==> src/rtl/imem_loader_pkg.sv <==
// Shared definitions for the instruction-memory loader.
//   - Default instruction-memory geometry (shared with the instruction memory).
//   - Header length of the load stream in bytes.
//   - Loader state encoding. ST_CSUM exists only when IMEM_LOADER_CSUM_EN is defined.
package imem_loader_pkg;

  localparam int IMEM_ADDR_W = 12;
  localparam int IMEM_DEPTH  = 4096;
  localparam int HDR_BYTES   = 4;

  typedef enum logic [2:0] {
    ST_HDR  = 3'd0,
    ST_DATA = 3'd1,
`ifdef IMEM_LOADER_CSUM_EN
    ST_CSUM = 3'd2,
`endif
    ST_DONE = 3'd3,
    ST_ERR  = 3'd4
  } state_t;

endpackage

==> src/rtl/imem_loader_pack.sv <==
// Byte-to-word packer for the loader stream.
// Bytes arrive least-significant first; on the fourth accepted byte the
// complete little-endian word is presented combinationally together with a
// one-cycle word_last pulse.
// Ports:
//   clk, rst   clock and synchronous active-high reset
//   take       a byte is accepted this cycle
//   data       the byte being accepted
//   word       assembled word (valid when word_last is 1)
//   word_last  the byte being accepted completes a word
module imem_loader_pack
  import imem_loader_pkg::*;
(
  input  logic        clk,
  input  logic        rst,
  input  logic        take,
  input  logic [7:0]  data,
  output logic [31:0] word,
  output logic        word_last
);

  localparam logic [1:0] LAST_IDX = 2'(HDR_BYTES - 1);

  logic [23:0] sr_r;
  logic [1:0]  idx_r;

  // Shift accepted bytes in from the top; the index wraps 3 -> 0 by itself.
  always_ff @(posedge clk) begin
    if (rst) begin
      sr_r  <= 24'h000000;
      idx_r <= 2'd0;
    end else if (take) begin
      sr_r  <= {data, sr_r[23:8]};
      idx_r <= idx_r + 2'd1;
    end else begin
      sr_r  <= sr_r;
      idx_r <= idx_r;
    end
  end

  assign word      = {data, sr_r};
  assign word_last = take & (idx_r == LAST_IDX);

endmodule

==> src/rtl/imem_loader.sv <==
// Instruction-memory loader: receives a byte stream (4-byte little-endian word
// count N followed by 4*N image bytes), writes the words to consecutive
// addresses from 0 and releases the processor clock-enable when complete.
// Optional macro IMEM_LOADER_CSUM_EN: one extra byte after the image must
// equal the XOR of all image bytes, otherwise the load is aborted.
// Ports:
//   clk, rst             clock and synchronous active-high reset
//   in_valid, in_data    byte stream input
//   in_ready             loader accepts a byte (transfer on in_valid & in_ready)
//   mem_we/addr/wdata    instruction-memory write port (registered)
//   proc_ce              processor clock-enable, high only after a good load
//   done, error          sticky completion / abort flags
module imem_loader
  import imem_loader_pkg::*;
#(
  parameter int ADDR_W = IMEM_ADDR_W,
  parameter int DEPTH  = IMEM_DEPTH
) (
  input  logic              clk,
  input  logic              rst,
  input  logic              in_valid,
  input  logic [7:0]        in_data,
  output logic              in_ready,
  output logic              mem_we,
  output logic [ADDR_W-1:0] mem_addr,
  output logic [31:0]       mem_wdata,
  output logic              proc_ce,
  output logic              done,
  output logic              error
);

  // One extra bit so a count of exactly DEPTH fits.
  localparam int CNT_W = ADDR_W + 1;

  state_t             state_r, state_next;
  logic [CNT_W-1:0]   n_r;
  logic [CNT_W-1:0]   word_cnt_r;
  logic               mem_we_r;
  logic [ADDR_W-1:0]  mem_addr_r;
  logic [31:0]        mem_wdata_r;
  logic               proc_ce_r, done_r, error_r;
  logic               fire_s, take_s, word_last_s, last_word_s;
  logic [31:0]        word_s;
`ifdef IMEM_LOADER_CSUM_EN
  logic [7:0]         xor_r;
`endif

  assign in_ready = (state_r == ST_HDR) || (state_r == ST_DATA)
`ifdef IMEM_LOADER_CSUM_EN
                    || (state_r == ST_CSUM)
`endif
                    ;
  assign fire_s      = in_valid & in_ready;
  assign take_s      = fire_s & ((state_r == ST_HDR) || (state_r == ST_DATA));
  assign last_word_s = ((word_cnt_r + CNT_W'(1)) == n_r);

  imem_loader_pack u_pack (
    .clk       (clk),
    .rst       (rst),
    .take      (take_s),
    .data      (in_data),
    .word      (word_s),
    .word_last (word_last_s)
  );

  // State register.
  always_ff @(posedge clk) begin
    if (rst) begin
      state_r <= ST_HDR;
    end else begin
      state_r <= state_next;
    end
  end

  // Next-state logic; DONE and ERR are terminal until reset.
  always_comb begin
    state_next = state_r;
    case (state_r)
      ST_HDR: begin
        if (word_last_s) begin
          if (word_s == 32'd0) begin
`ifdef IMEM_LOADER_CSUM_EN
            state_next = ST_CSUM;
`else
            state_next = ST_DONE;
`endif
          end else if (word_s > 32'(DEPTH)) begin
            state_next = ST_ERR;
          end else begin
            state_next = ST_DATA;
          end
        end else begin
          state_next = ST_HDR;
        end
      end
      ST_DATA: begin
        if (word_last_s && last_word_s) begin
`ifdef IMEM_LOADER_CSUM_EN
          state_next = ST_CSUM;
`else
          state_next = ST_DONE;
`endif
        end else begin
          state_next = ST_DATA;
        end
      end
`ifdef IMEM_LOADER_CSUM_EN
      ST_CSUM: begin
        if (fire_s) begin
          state_next = (in_data == xor_r) ? ST_DONE : ST_ERR;
        end else begin
          state_next = ST_CSUM;
        end
      end
`endif
      ST_DONE: state_next = ST_DONE;
      ST_ERR:  state_next = ST_ERR;
      default: state_next = ST_ERR;
    endcase
  end

  // Word count capture, word counter and the registered write port.
  always_ff @(posedge clk) begin
    if (rst) begin
      n_r         <= '0;
      word_cnt_r  <= '0;
      mem_we_r    <= 1'b0;
      mem_addr_r  <= '0;
      mem_wdata_r <= 32'h00000000;
    end else begin
      mem_we_r <= 1'b0;
      if ((state_r == ST_HDR) && word_last_s) begin
        // Only the low bits matter: larger counts go to ERR and are never used.
        n_r        <= word_s[CNT_W-1:0];
        word_cnt_r <= '0;
      end else if ((state_r == ST_DATA) && word_last_s) begin
        mem_we_r    <= 1'b1;
        mem_addr_r  <= word_cnt_r[ADDR_W-1:0];
        mem_wdata_r <= word_s;
        word_cnt_r  <= word_cnt_r + CNT_W'(1);
      end else begin
        word_cnt_r <= word_cnt_r;
      end
    end
  end

`ifdef IMEM_LOADER_CSUM_EN
  // Running XOR of the image bytes; header bytes are excluded.
  always_ff @(posedge clk) begin
    if (rst) begin
      xor_r <= 8'h00;
    end else if ((state_r == ST_HDR) && word_last_s) begin
      xor_r <= 8'h00;
    end else if ((state_r == ST_DATA) && take_s) begin
      xor_r <= xor_r ^ in_data;
    end else begin
      xor_r <= xor_r;
    end
  end
`endif

  // Status flags follow the state one cycle late, so done/proc_ce rise only
  // after the final write strobe has completed.
  always_ff @(posedge clk) begin
    if (rst) begin
      done_r    <= 1'b0;
      error_r   <= 1'b0;
      proc_ce_r <= 1'b0;
    end else begin
      done_r    <= (state_r == ST_DONE);
      error_r   <= (state_r == ST_ERR);
      proc_ce_r <= (state_r == ST_DONE);
    end
  end

  assign mem_we    = mem_we_r;
  assign mem_addr  = mem_addr_r;
  assign mem_wdata = mem_wdata_r;
  assign done      = done_r;
  assign error     = error_r;
  assign proc_ce   = proc_ce_r;

endmodule

==> config.mk <==
export PLATFORM = asap7
export DESIGN_NAME = imem_loader
export DESIGN_NICKNAME = d
export VERILOG_FILES = /design/src/rtl/imem_loader_pkg.sv /design/src/rtl/imem_loader_pack.sv /design/src/rtl/imem_loader.sv
export SDC_FILE = /design/constraint.sdc
export NUM_CORES = 1
export LEC_CHECK = 0
export BUFFER_PORTS_ARGS = -buffer_cell BUFx4_ASAP7_75t_R
export CAP_MARGIN = 0
export CELL_PAD_IN_SITES_DETAIL_PLACEMENT = 0
export CELL_PAD_IN_SITES_GLOBAL_PLACEMENT = 1
export CORE_ASPECT_RATIO = 1.1
export CORE_MARGIN = 1.5
export CORE_UTILIZATION = 47
export CORNER = TC
export CTS_CLUSTER_SIZE = 28
export DETAILED_ROUTE_END_ITERATION = 8
export GPL_TIMING_DRIVEN = 0
export PLACE_DENSITY = 0.81
export SYNTH_ARGS = -nofsm -noshare
export SYNTH_HDL_FRONTEND = slang
export SYNTH_SLANG_ARGS = --single-unit
==> constraint.sdc <==
# times in ps, capacitances in fF
create_clock -name clk -period 307 [get_ports clk]
set_clock_uncertainty 10 [all_clocks]
set_input_delay 61.4 -clock clk [delete_from_list [all_inputs] [get_ports clk]]
set_output_delay 61.4 -clock clk [all_outputs]
set_load 0.5 [all_outputs]
==> asap7_excerpts/config.mk <==
# From asap7/config.mk (excerpt)
# The design's config.mk overrides what is set with ?=.
export DONT_USE_CELLS          = *x1p*_ASAP7* *xp*_ASAP7*
export DONT_USE_CELLS          += SDF* ICG*
export MIN_ROUTING_LAYER       ?= M2
export MIN_CLK_ROUTING_LAYER   ?= M4
export MAX_ROUTING_LAYER       ?= M7
==> asap7_excerpts/tech.lef <==
# From asap7/lef/asap7_tech_1x_201209.lef (excerpt)
LAYER M2
  TYPE ROUTING ;
  DIRECTION HORIZONTAL ;
  WIDTH 0.018 ;
  PITCH 0.045 0.036 ;
END M2
LAYER M3
  TYPE ROUTING ;
  DIRECTION VERTICAL ;
  PITCH 0.036 ;
  WIDTH 0.018 ;
END M3
LAYER M4
  TYPE ROUTING ;
  DIRECTION HORIZONTAL ;
  PITCH 0.048 ;
  WIDTH 0.024 ;
END M4
LAYER M5
  TYPE ROUTING ;
  DIRECTION VERTICAL ;
  PITCH 0.048 ;
  WIDTH 0.024 ;
END M5
LAYER M6
  TYPE ROUTING ;
  DIRECTION HORIZONTAL ;
  PITCH 0.064 ;
  WIDTH 0.032 ;
END M6
LAYER M7
  TYPE ROUTING ;
  DIRECTION VERTICAL ;
  PITCH 0.064 ;
  WIDTH 0.032 ;
  TYPE ROUTING ;
  DIRECTION VERTICAL ;
END M7
# From asap7/lef/asap7sc7p5t_28_R_1x_220121a.lef (excerpt)
SITE asap7sc7p5t
  CLASS CORE ;
  SIZE 0.054 BY 0.270 ;
END asap7sc7p5t
==> asap7_excerpts/setRC.tcl <==
# From asap7/setRC.tcl (excerpt)
# Resistance in kohm and capacitance in fF, per um of wire. Final timing uses extracted values instead.
set_layer_rc -layer M2 -resistance 4.62311E-02 -capacitance 1.84542E-01
set_layer_rc -layer M3 -resistance 3.63251E-02 -capacitance 1.53955E-01
set_layer_rc -layer M4 -resistance 2.03083E-02 -capacitance 1.89434E-01
set_layer_rc -layer M5 -resistance 1.93005E-02 -capacitance 1.71593E-01
set_layer_rc -layer M6 -resistance 1.18619E-02 -capacitance 1.76146E-01
set_layer_rc -layer M7 -resistance 1.25311E-02 -capacitance 1.47030E-01
set_wire_rc -signal -resistance 3.23151E-02 -capacitance 1.73323E-01
set_wire_rc -clock -resistance 5.13971E-02 -capacitance 1.44549E-01
==> asap7_excerpts/cells.lib <==
/* An excerpt, not the whole library; the values are those that the flow read. It holds, for a
   selection of cell families, the type with the most instances after synthesis. Some cells of the
   worst setup path after layout are included. Some of that path's arcs have their delay table, with
   only the index points near the path's slews and loads. All files have the units and conditions of
   the first. Everything else is left out. */
/* asap7/lib/NLDM/asap7sc7p5t_INVBUF_RVT_TT_nldm_220122.lib.gz */
library (asap7sc7p5t_INVBUF_RVT_TT_nldm_211120) {
  delay_model : table_lookup;
  capacitive_load_unit (1,ff);
  leakage_power_unit : "1pW";
  time_unit : "1ps";
  voltage_unit : "1V";
  nom_temperature : 25;
  nom_voltage : 0.7;
  operating_conditions (PVT_0P7V_25C) {
    process : 1;
    temperature : 25;
    voltage : 0.7;
  }
  lu_table_template (delay_template_7x7_x1) {
    variable_1 : input_net_transition;
    variable_2 : total_output_net_capacitance;
  }
  cell (BUFx2_ASAP7_75t_R) {
    area : 0.0729;
    pin (Y) {
      direction : output;
      function : "A";
      timing () {
        related_pin : "A";
        timing_sense : positive_unate;
        timing_type : combinational;
        cell_rise (delay_template_7x7_x1) {
          index_1 ("10, 20, 40");
          index_2 ("2.88, 5.76");
          values ( \
            "22.2233, 28.3809", \
            "25.515, 31.5351", \
            "31.04, 37.1229" \
          );
        }
      }
    }
    pin (A) {
      direction : input;
      capacitance : 0.534279;
    }
  }
  cell (INVx1_ASAP7_75t_R) {
    area : 0.04374;
    leakage_power () {
      value : 51.1588;
    }
    pin (Y) {
      direction : output;
      function : "!A";
    }
    pin (A) {
      direction : input;
      capacitance : 0.619928;
    }
  }
  cell (INVx2_ASAP7_75t_R) {
    area : 0.05832;
    pin (Y) {
      direction : output;
      function : "!A";
      timing () {
        related_pin : "A";
        timing_sense : negative_unate;
        timing_type : combinational;
        cell_rise (delay_template_7x7_x1) {
          index_1 ("20, 40");
          index_2 ("2.88, 5.76");
          values ( \
            "14.8192, 20.7805", \
            "20.0835, 27.8112" \
          );
        }
      }
    }
    pin (A) {
      direction : input;
      capacitance : 1.19281;
    }
  }
}
/* asap7/lib/NLDM/asap7sc7p5t_OA_RVT_TT_nldm_211120.lib.gz */
library (asap7sc7p5t_OA_RVT_TT_nldm_211120) {
  cell (OA211x2_ASAP7_75t_R) {
    area : 0.11664;
    leakage_power () {
      value : 158.446;
    }
    pin (Y) {
      direction : output;
      function : "(A1 * B * C) + (A2 * B * C)";
    }
    pin (A1) {
      direction : input;
      capacitance : 0.488092;
    }
    pin (A2) {
      direction : input;
      capacitance : 0.516908;
    }
    pin (B) {
      direction : input;
      capacitance : 0.393812;
    }
    pin (C) {
      direction : input;
      capacitance : 0.404454;
    }
  }
}
/* asap7/lib/NLDM/asap7sc7p5t_SEQ_RVT_TT_nldm_220123.lib */
library (asap7sc7p5t_SEQ_RVT_TT_nldm_220123) {
  cell (DFFHQNx1_ASAP7_75t_R) {
    area : 0.2916;
    leakage_power () {
      value : 229.737;
    }
    pin (QN) {
      direction : output;
      function : "IQN";
    }
    pin (CLK) {
      direction : input;
      capacitance : 0.474736;
    }
    pin (D) {
      direction : input;
      capacitance : 0.558822;
    }
    ff (IQN,IQNN) {
      clocked_on : "CLK";
      next_state : "!D";
    }
  }
}
/* asap7/lib/NLDM/asap7sc7p5t_SIMPLE_RVT_TT_nldm_211120.lib.gz */
library (asap7sc7p5t_SIMPLE_RVT_TT_nldm_211120) {
  lu_table_template (delay_template_7x7_x1) {
    variable_1 : input_net_transition;
    variable_2 : total_output_net_capacitance;
  }
  cell (AND5x1_ASAP7_75t_R) {
    area : 0.11664;
    pin (Y) {
      direction : output;
      function : "(A * B * C * D * E)";
      timing () {
        related_pin : "D";
        timing_sense : positive_unate;
        timing_type : combinational;
        cell_rise (delay_template_7x7_x1) {
          index_1 ("10, 20");
          index_2 ("5.76, 11.52");
          values ( \
            "61.2407, 84.7712", \
            "63.0427, 86.5839" \
          );
        }
      }
    }
    pin (A) {
      direction : input;
      capacitance : 0.515454;
    }
    pin (B) {
      direction : input;
      capacitance : 0.467662;
    }
    pin (C) {
      direction : input;
      capacitance : 0.466734;
    }
    pin (D) {
      direction : input;
      capacitance : 0.468173;
    }
    pin (E) {
      direction : input;
      capacitance : 0.505024;
    }
  }
  cell (NAND2x1_ASAP7_75t_R) {
    area : 0.08748;
    pin (Y) {
      direction : output;
      function : "(!A) + (!B)";
      timing () {
        related_pin : "B";
        timing_sense : negative_unate;
        timing_type : combinational;
        cell_fall (delay_template_7x7_x1) {
          index_1 ("20, 40, 80");
          index_2 ("1.44, 2.88");
          values ( \
            "13.1088, 17.7457", \
            "16.8992, 23.1671", \
            "21.3879, 30.0204" \
          );
        }
      }
    }
    pin (A) {
      direction : input;
      capacitance : 0.990183;
    }
    pin (B) {
      direction : input;
      capacitance : 0.990331;
    }
  }
}
Word-level counts from Yosys, hierarchy flattened
Index checks and enable logic that the tools add are counted.
{"block": "totals", "ff_bits": 102, "inputBits": 11, "output_inout_bits": 49, "wordCells": 36}
{"block": "op_classes", "addsub": 2, "order_cmp": 1, "n_eq_ne": 5, "muxes": 6, "bitwise": 4, "n_reduce_logical": 8}
{"op": "$gt 32x13->1 const B", "count": 1}
{"op": "$logic_not 32->1", "count": 1}
{"op": "$add 13x1->13 const B", "count": 1}
{"op": "$eq 13x13->1", "count": 1}
{"op": "$mux 3", "count": 3}
{"op": "$pmux 3 s3", "count": 1}
{"op": "$and 1x1->1", "count": 3}
{"op": "$eq 3x1->1 const B", "count": 1}
{"op": "$eq 3x2->1 const B", "count": 1}
{"op": "$eq 3x3->1 const B", "count": 1}
{"op": "$logic_and 1x1->1", "count": 3}
{"op": "$logic_not 3->1", "count": 1}
{"op": "$add 2x1->2 const B", "count": 1}
{"op": "$eq 2x2->1 const B", "count": 1}
{"op": "$mux 2", "count": 1}
{"op": "$reduce_and 2->1", "count": 1}
{"op": "$reduce_or 2->1", "count": 1}
{"op": "$logic_or 1x1->1", "count": 1}
{"op": "$mux 1", "count": 1}
{"op": "$not 1->1", "count": 1}

Logic depth before layout (Yosys ltp)
{"block": "depth", "ltp_word": 8, "mapped_depth": 8, "mapped_depth_nobuf": 6}

Modules after synthesis
From an unflattened synthesis, not the netlist that was laid out.
{"block": "unflattened", "cells_unflattened": 526, "area_unflattened_um2": 68.103}
{"mod": "imem_loader", "instances": 1, "cells_each": 395, "area_each_um2": 51.307, "seq_area_each_um2": 22.162}
{"mod": "imem_loader_pack", "instances": 1, "cells_each": 131, "area_each_um2": 16.796, "seq_area_each_um2": 7.582}

Worst setup path before layout
Ideal clock, no wire load.
{"block": "synth_timing", "path_kind": "register to register", "from": "register word_cnt_r[2]", "to": "register state_r[1]", "arrival_ps": 265.2, "setup_slack_ps": 12.1, "path_stages_with_launch": 8, "path_buffers": 2, "path_cell_list": "DFFHQNx1 > BUFx6f > OR5x1 > BUFx6f > OR3x1 > AOI221x1 > AND5x1 > AO31x2"}
{"block": "synth_between", "elab_chain_cells": 5}
{"item": "start, declared", "line_no": "imem_loader.sv:37", "source": "logic [CNT_W-1:0] word_cnt_r;"}
{"item": "start signal, assigned", "line_no": "imem_loader.sv:140", "source": "word_cnt_r <= word_cnt_r + CNT_W'(1);"}
{"item": "start signal, assigned", "line_no": "imem_loader.sv:142", "source": "word_cnt_r <= word_cnt_r;"}
{"item": "$add 13x1->13", "line_no": "imem_loader.sv:55", "source": "assign last_word_s = ((word_cnt_r + CNT_W'(1)) == n_r);"}
{"item": "$eq 13x13->1", "line_no": "imem_loader.sv:55"}
{"item": "$logic_and 1x1->1", "line_no": "imem_loader.sv:97", "source": "if (word_last_s && last_word_s) begin"}
{"item": "$mux 2", "line_no": "imem_loader.sv:97"}
{"item": "$pmux 3 s3", "line_no": "imem_loader.sv:78", "source": "case (state_r)"}
{"item": "end signal, assigned", "line_no": "imem_loader.sv:71", "source": "state_r <= state_next;"}
{"item": "end, declared", "line_no": "imem_loader.sv:35", "source": "state_t state_r, state_next;"}
Every way passes these cells.
A chain may end at the register's enable or synchronous reset.

Worst setup path in the final report
{"block": "layout_timing", "from": "register state_r[2]", "to": "register state_r[1]"}
{"block": "layout_between", "elab_chain_cells": 8, "word_cells_on_any_way": 11, "cone_classes": "eq/ne (2); mux (3); bitwise (3); reduce/logical (3)"}
{"item": "$eq 3x1->1 / $logic_not 3->1 (equally long branches)", "line_no": "imem_loader.sv:48, imem_loader.sv:54, imem_loader.sv:78"}
{"item": "$logic_or 1x1->1", "line_no": "imem_loader.sv:48, imem_loader.sv:54"}
{"item": "$and 1x1->1", "line_no": "imem_loader.sv:53", "source": "assign fire_s = in_valid & in_ready;"}
{"item": "$and 1x1->1", "line_no": "imem_loader.sv:54", "source": "assign take_s = fire_s & ((state_r == ST_HDR) || (state_r == ST_DATA));"}
{"item": "$and 1x1->1", "line_no": "imem_loader_pack.sv:42", "source": "assign word_last = take & (idx_r == LAST_IDX);"}
{"item": "$logic_and 1x1->1", "line_no": "imem_loader.sv:97"}
{"item": "$mux 2", "line_no": "imem_loader.sv:97"}
{"item": "$pmux 3 s3 *", "line_no": "imem_loader.sv:78"}
Mark *: on every way between the ends. The rest lies on a longest branch, timed or not.

Use of the excerpt's cells after synthesis
{"cell_type": "DFFHQNx1", "count": 102, "total_area_um2": 29.743}
{"cell_type": "INVx1", "count": 96, "total_area_um2": 4.199}
{"cell_type": "OA211x2", "count": 86, "total_area_um2": 10.031}
{"cell_type": "NAND2x1", "count": 71, "total_area_um2": 6.211}
{"cell_type": "BUFx2", "count": 31, "total_area_um2": 2.260}
{"cell_type": "AND5x1", "count": 7, "total_area_um2": 0.816}
{"cell_type": "other types (24)", "count": 139, "total_area_um2": 15.863}
{"cell_type": "all cells", "count": 532, "total_area_um2": 69.124}

Cell delays on the worst setup path of the routed design
Loads are pin plus wire capacitance. Wire resistance can move a delay away from a plain table lookup.
{"block": "layout_path_start", "path_kind": "register to register", "launch_clk_at_ps": 65.8}
{"cell_type": "DFFHQNx1", "arc": "CLK -> QN", "edge_in_out": "rise -> rise", "wire_delay_in_ps": 0.0, "input_slew_ps": 27.9, "load_cap_fF": 4.10, "cell_delay_ps": 72.3, "out_arrival_ps": 138.1}
{"cell_type": "NAND2x1", "arc": "B -> Y", "edge_in_out": "rise -> fall", "wire_delay_in_ps": 0.2, "input_slew_ps": 48.5, "load_cap_fF": 2.80, "cell_delay_ps": 24.2, "out_arrival_ps": 162.6}
{"cell_type": "INVx2", "arc": "A -> Y", "edge_in_out": "fall -> rise", "wire_delay_in_ps": 0.1, "input_slew_ps": 29.4, "load_cap_fF": 3.70, "cell_delay_ps": 18.9, "out_arrival_ps": 181.7}
{"cell_type": "AND4x1", "arc": "C -> Y", "edge_in_out": "rise -> rise", "wire_delay_in_ps": 0.4, "input_slew_ps": 23.8, "load_cap_fF": 0.95, "cell_delay_ps": 33.9, "out_arrival_ps": 216.0}
{"cell_type": "BUFx2", "arc": "A -> Y", "edge_in_out": "rise -> rise", "wire_delay_in_ps": 0.1, "input_slew_ps": 17.0, "load_cap_fF": 5.70, "cell_delay_ps": 30.2, "out_arrival_ps": 246.3}
{"cell_type": "AND4x1", "arc": "A -> Y", "edge_in_out": "rise -> rise", "wire_delay_in_ps": 0.3, "input_slew_ps": 29.6, "load_cap_fF": 0.79, "cell_delay_ps": 33.0, "out_arrival_ps": 279.7}
{"cell_type": "AND5x1", "arc": "D -> Y", "edge_in_out": "rise -> rise", "wire_delay_in_ps": 0.1, "input_slew_ps": 15.3, "load_cap_fF": 1.25, "cell_delay_ps": 43.7, "out_arrival_ps": 323.5}
{"cell_type": "AO31x2", "arc": "A1 -> Y", "edge_in_out": "rise -> rise", "wire_delay_in_ps": 0.1, "input_slew_ps": 20.7, "load_cap_fF": 0.77, "cell_delay_ps": 23.4, "out_arrival_ps": 347.0}
{"block": "layout_path_end", "arrival_ps": 347.1, "t_required_ps": 351.7, "setup_slack_ps": 4.6}

==> results.json <==
{
  "synth_xor_xnor_area_share": 0.0536,
  "synth_top_area_cell": "DFFHQNx1",
  "ys_seq_area_frac": 0.430,
  "start_util": 0.484,
  "regArea_um2": 29.7,
  "cts_tree": "done",
  "seq_power_share": 0.595,
  "yosysWarnings": 1,
  "crit_path_end_kind": "register",
  "io_pins": 60,
  "drt_iter0_markers": 126,
  "root_buffer": "BUFx4",
  "status": "complete, no violations",
  "maxSlewHeadroom": 0.790,
  "hold_path_depth": 2,
  "grt_use_total": 0.0769,
  "p_leak_nw": 84.8,
  "maxCapViolations": 0,
  "avgSynthCellArea_um2": 0.130,
  "yosys.cell_count.top_type": "DFFHQNx1",
  "drv_slew": 0,
  "grt_pass1_vias": 4572,
  "synth_ff_type": "DFFHQNx1",
  "cts.htree.levels": 3,
  "worstMarginPinSlew_ps": 67.1,
  "drtPass1Iterations": 4,
  "grt_max_degree": 16,
  "ys_ff_latch": 102,
  "synthSimpleGateAreaFrac": 0.215,
  "totalWireLength_um": 1430,
  "ant_nets": 0,
  "vdd_drop_max_uv": 2290,
  "globalplace.congestion": 0.542,
  "area_growth_pct": 16.9,
  "fin_crit_ps": 302,
  "synthCells": 532,
  "critPathRequiredTime_ps": 352,
  "die_area_um2": 229,
  "numClockSinks": 102,
  "fp-row-count": 46,
  "p_comb_frac": 0.080,
  "min_path_type": "in -> reg",
  "route.vias.total": 4814,
  "clkLatencyLatePin_ps": 66,
  "reg2reg_depth": 7,
  "multiInputGateArea_um2": 32.3,
  "setup_viol": 0,
  "hpwl_um": 1090,
  "max_freq_mhz": 3310,
  "p_total_mw": 0.685,
  "ys_top_cells_by_count": "DFFHQNx1, INVx1, OA211x2",
  "vias_per_cell": 6.78,
  "cp-start-kind": "register",
  "pwr-share-clk": 0.325,
  "die_h_um": 15.7,
  "cts_buffers": 9,
  "yosysTopAreaCellShare": 0.430,
  "postCtsHoldBufs": 0,
  "dp_cells": 683,
  "hold_viol": 0,
  "grt_pass1_wl_um": 2240,
  "diodes": 0,
  "cts.path.max_buffers": 2,
  "period_share": 0.985,
  "powerDensity_nw_per_um2": 8480,
  "internal-power_mw": 0.523,
  "nNetsFinal": 624,
  "critPathKind": "reg -> reg",
  "fillers": 820,
  "ys_top_cells_by_area": "DFFHQNx1, OA211x2, NAND2x1, INVx1, XNOR2x2",
  "wl_per_cell_um": 2.01,
  "instances_no_fill": 710,
  "netlist_area_um2": 69.1,
  "drive_gt1_frac": 0.442,
  "drc": 0,
  "ys_types": 30,
  "path_max_fanout": 7,
  "p_sw_mw": 0.162,
  "core-area_um2": 143,
  "synth_adder_area_share": 0,
  "mappedNetlistNets": 543,
  "synth_comb_area_leader": "simple AND/OR/NAND/NOR gates",
  "p_sw_frac": 0.237,
  "portBuffers": 59,
  "fp.dieW_um": 14.6,
  "path_clk_slew_ps": 29,
  "arrival_ps": 347,
  "grt_overflow": 0,
  "synth-async-reset-ratio": 0,
  "synth-compound-area-share": 0.199
}
[per-layer routing]
layer,routed length [µm],global-route usage,vias up
M2,554,0.160,2630
M6,0,0,0
M4,85,0.0197,52
M3,733,0.164,213
M7,0,0,-
M5,57,0.0285,0
M1,-,-,1919
[cell type report]
cell class                      instances  area share
Inverter                               96      0.0521
Clock buffer                           14      0.0197
Buffer                                 37      0.0384
Timing Repair Buffer                   70      0.0864
Tap cell                               92      0.0332
Sequential cell                       102       0.368
Multi-Input combinational cell        297       0.400
Clock inverter                          2     0.00180
[sequential cells by signal, indices dropped and copies added, names as in the netlist]
name          cells
done              1
error             1
mem_addr         12
mem_wdata        32
mem_we            1
n_r              13
state_r           3
u_pack.idx_r      2
u_pack.sr_r      24
word_cnt_r       13
[per-stage QoR]
| stage | hold slack (ps) | worst slack [ps] | util | setup TNS [ps] | area [µm²] |
|---|---|---|---|---|---|
| after detailed placement | 57.9 | -13.2 | 0.545 | -268 | 77.8 |
| final | 4.29 | 4.59 | 0.566 | 0 | 80.8 |
| after floorplan | 47.1 | 12.1 | - | 0 | 69.1 |
| after global placement | 57.6 | -15.2 | 0.545 | -331 | 77.8 |
| after CTS | 1.92 | -0.154 | 0.561 | -0.154 | 80.1 |
| after global routing | 0.291 | -1.22 | 0.566 | -1.22 | 80.8 |
[cells in the final DEF, fill, tap and decap left out, drive strengths merged]
cell / Yosys / routed
AND4: 11 / 11
BUF: 37 / 121
OR5: 1 / 1
OA211: 86 / 86
DFFHQN: 102 / 102
OA21: 3 / 3
AND2: 7 / 7
AND3: 12 / 12
OA31: 4 / 4
NOR2: 11 / 11
OA22: 2 / 2
XOR2: 6 / 6
OAI21: 7 / 7
AOI211: 1 / 1
INV: 96 / 98
AO21: 5 / 5
AO22: 1 / 1
OR2: 22 / 22
AO31: 2 / 2
OR4: 4 / 4
NOR3: 2 / 2
NAND2: 71 / 71
AOI221: 1 / 1
NAND3: 1 / 1
XNOR2: 17 / 17
OR3: 13 / 13
AND5: 7 / 7
[power by group through the flow]
stage	Clock, mW	Sequential, mW	Combinational, mW
global route	0.238	0.408	0.0581
CTS	0.227	0.407	0.0550
floorplan	0	0.423	0.0421
detailed placement	0	0.425	0.0540
global placement	0	0.425	0.0535
finish	0.223	0.407	0.0551
[cell families after synthesis]
family / Yosys count
simple gates: 162
compound gates: 112
xor+xnor: 23
buf+inv: 133
flops: 102
[worst max-delay path, stage by stage, from the launching register on]
cell      delay (ps)
DFFHQNx1          72
NAND2x1           24
INVx2             19
AND4x1            34
BUFx2             30
AND4x1            33
AND5x1            44
AO31x2            23
[path summary, 6_finish.rpt]
check	start	end	slack [ps]
setup / recovery	state_r[2]	state_r[1]	5
hold / removal	rst	n_r[12]	4
setup reg to reg	state_r[2]	state_r[1]	5
hold reg to reg	n_r[12]	n_r[12]	57
[repair_timing]
item                       4_1_cts  5_1_grt
setup endpoints to repair       40       42
gates resized for setup          2        6
pin swaps                        1        4
setup buffers                    5        6
Note: power is estimated with default switching activity, not from simulation.
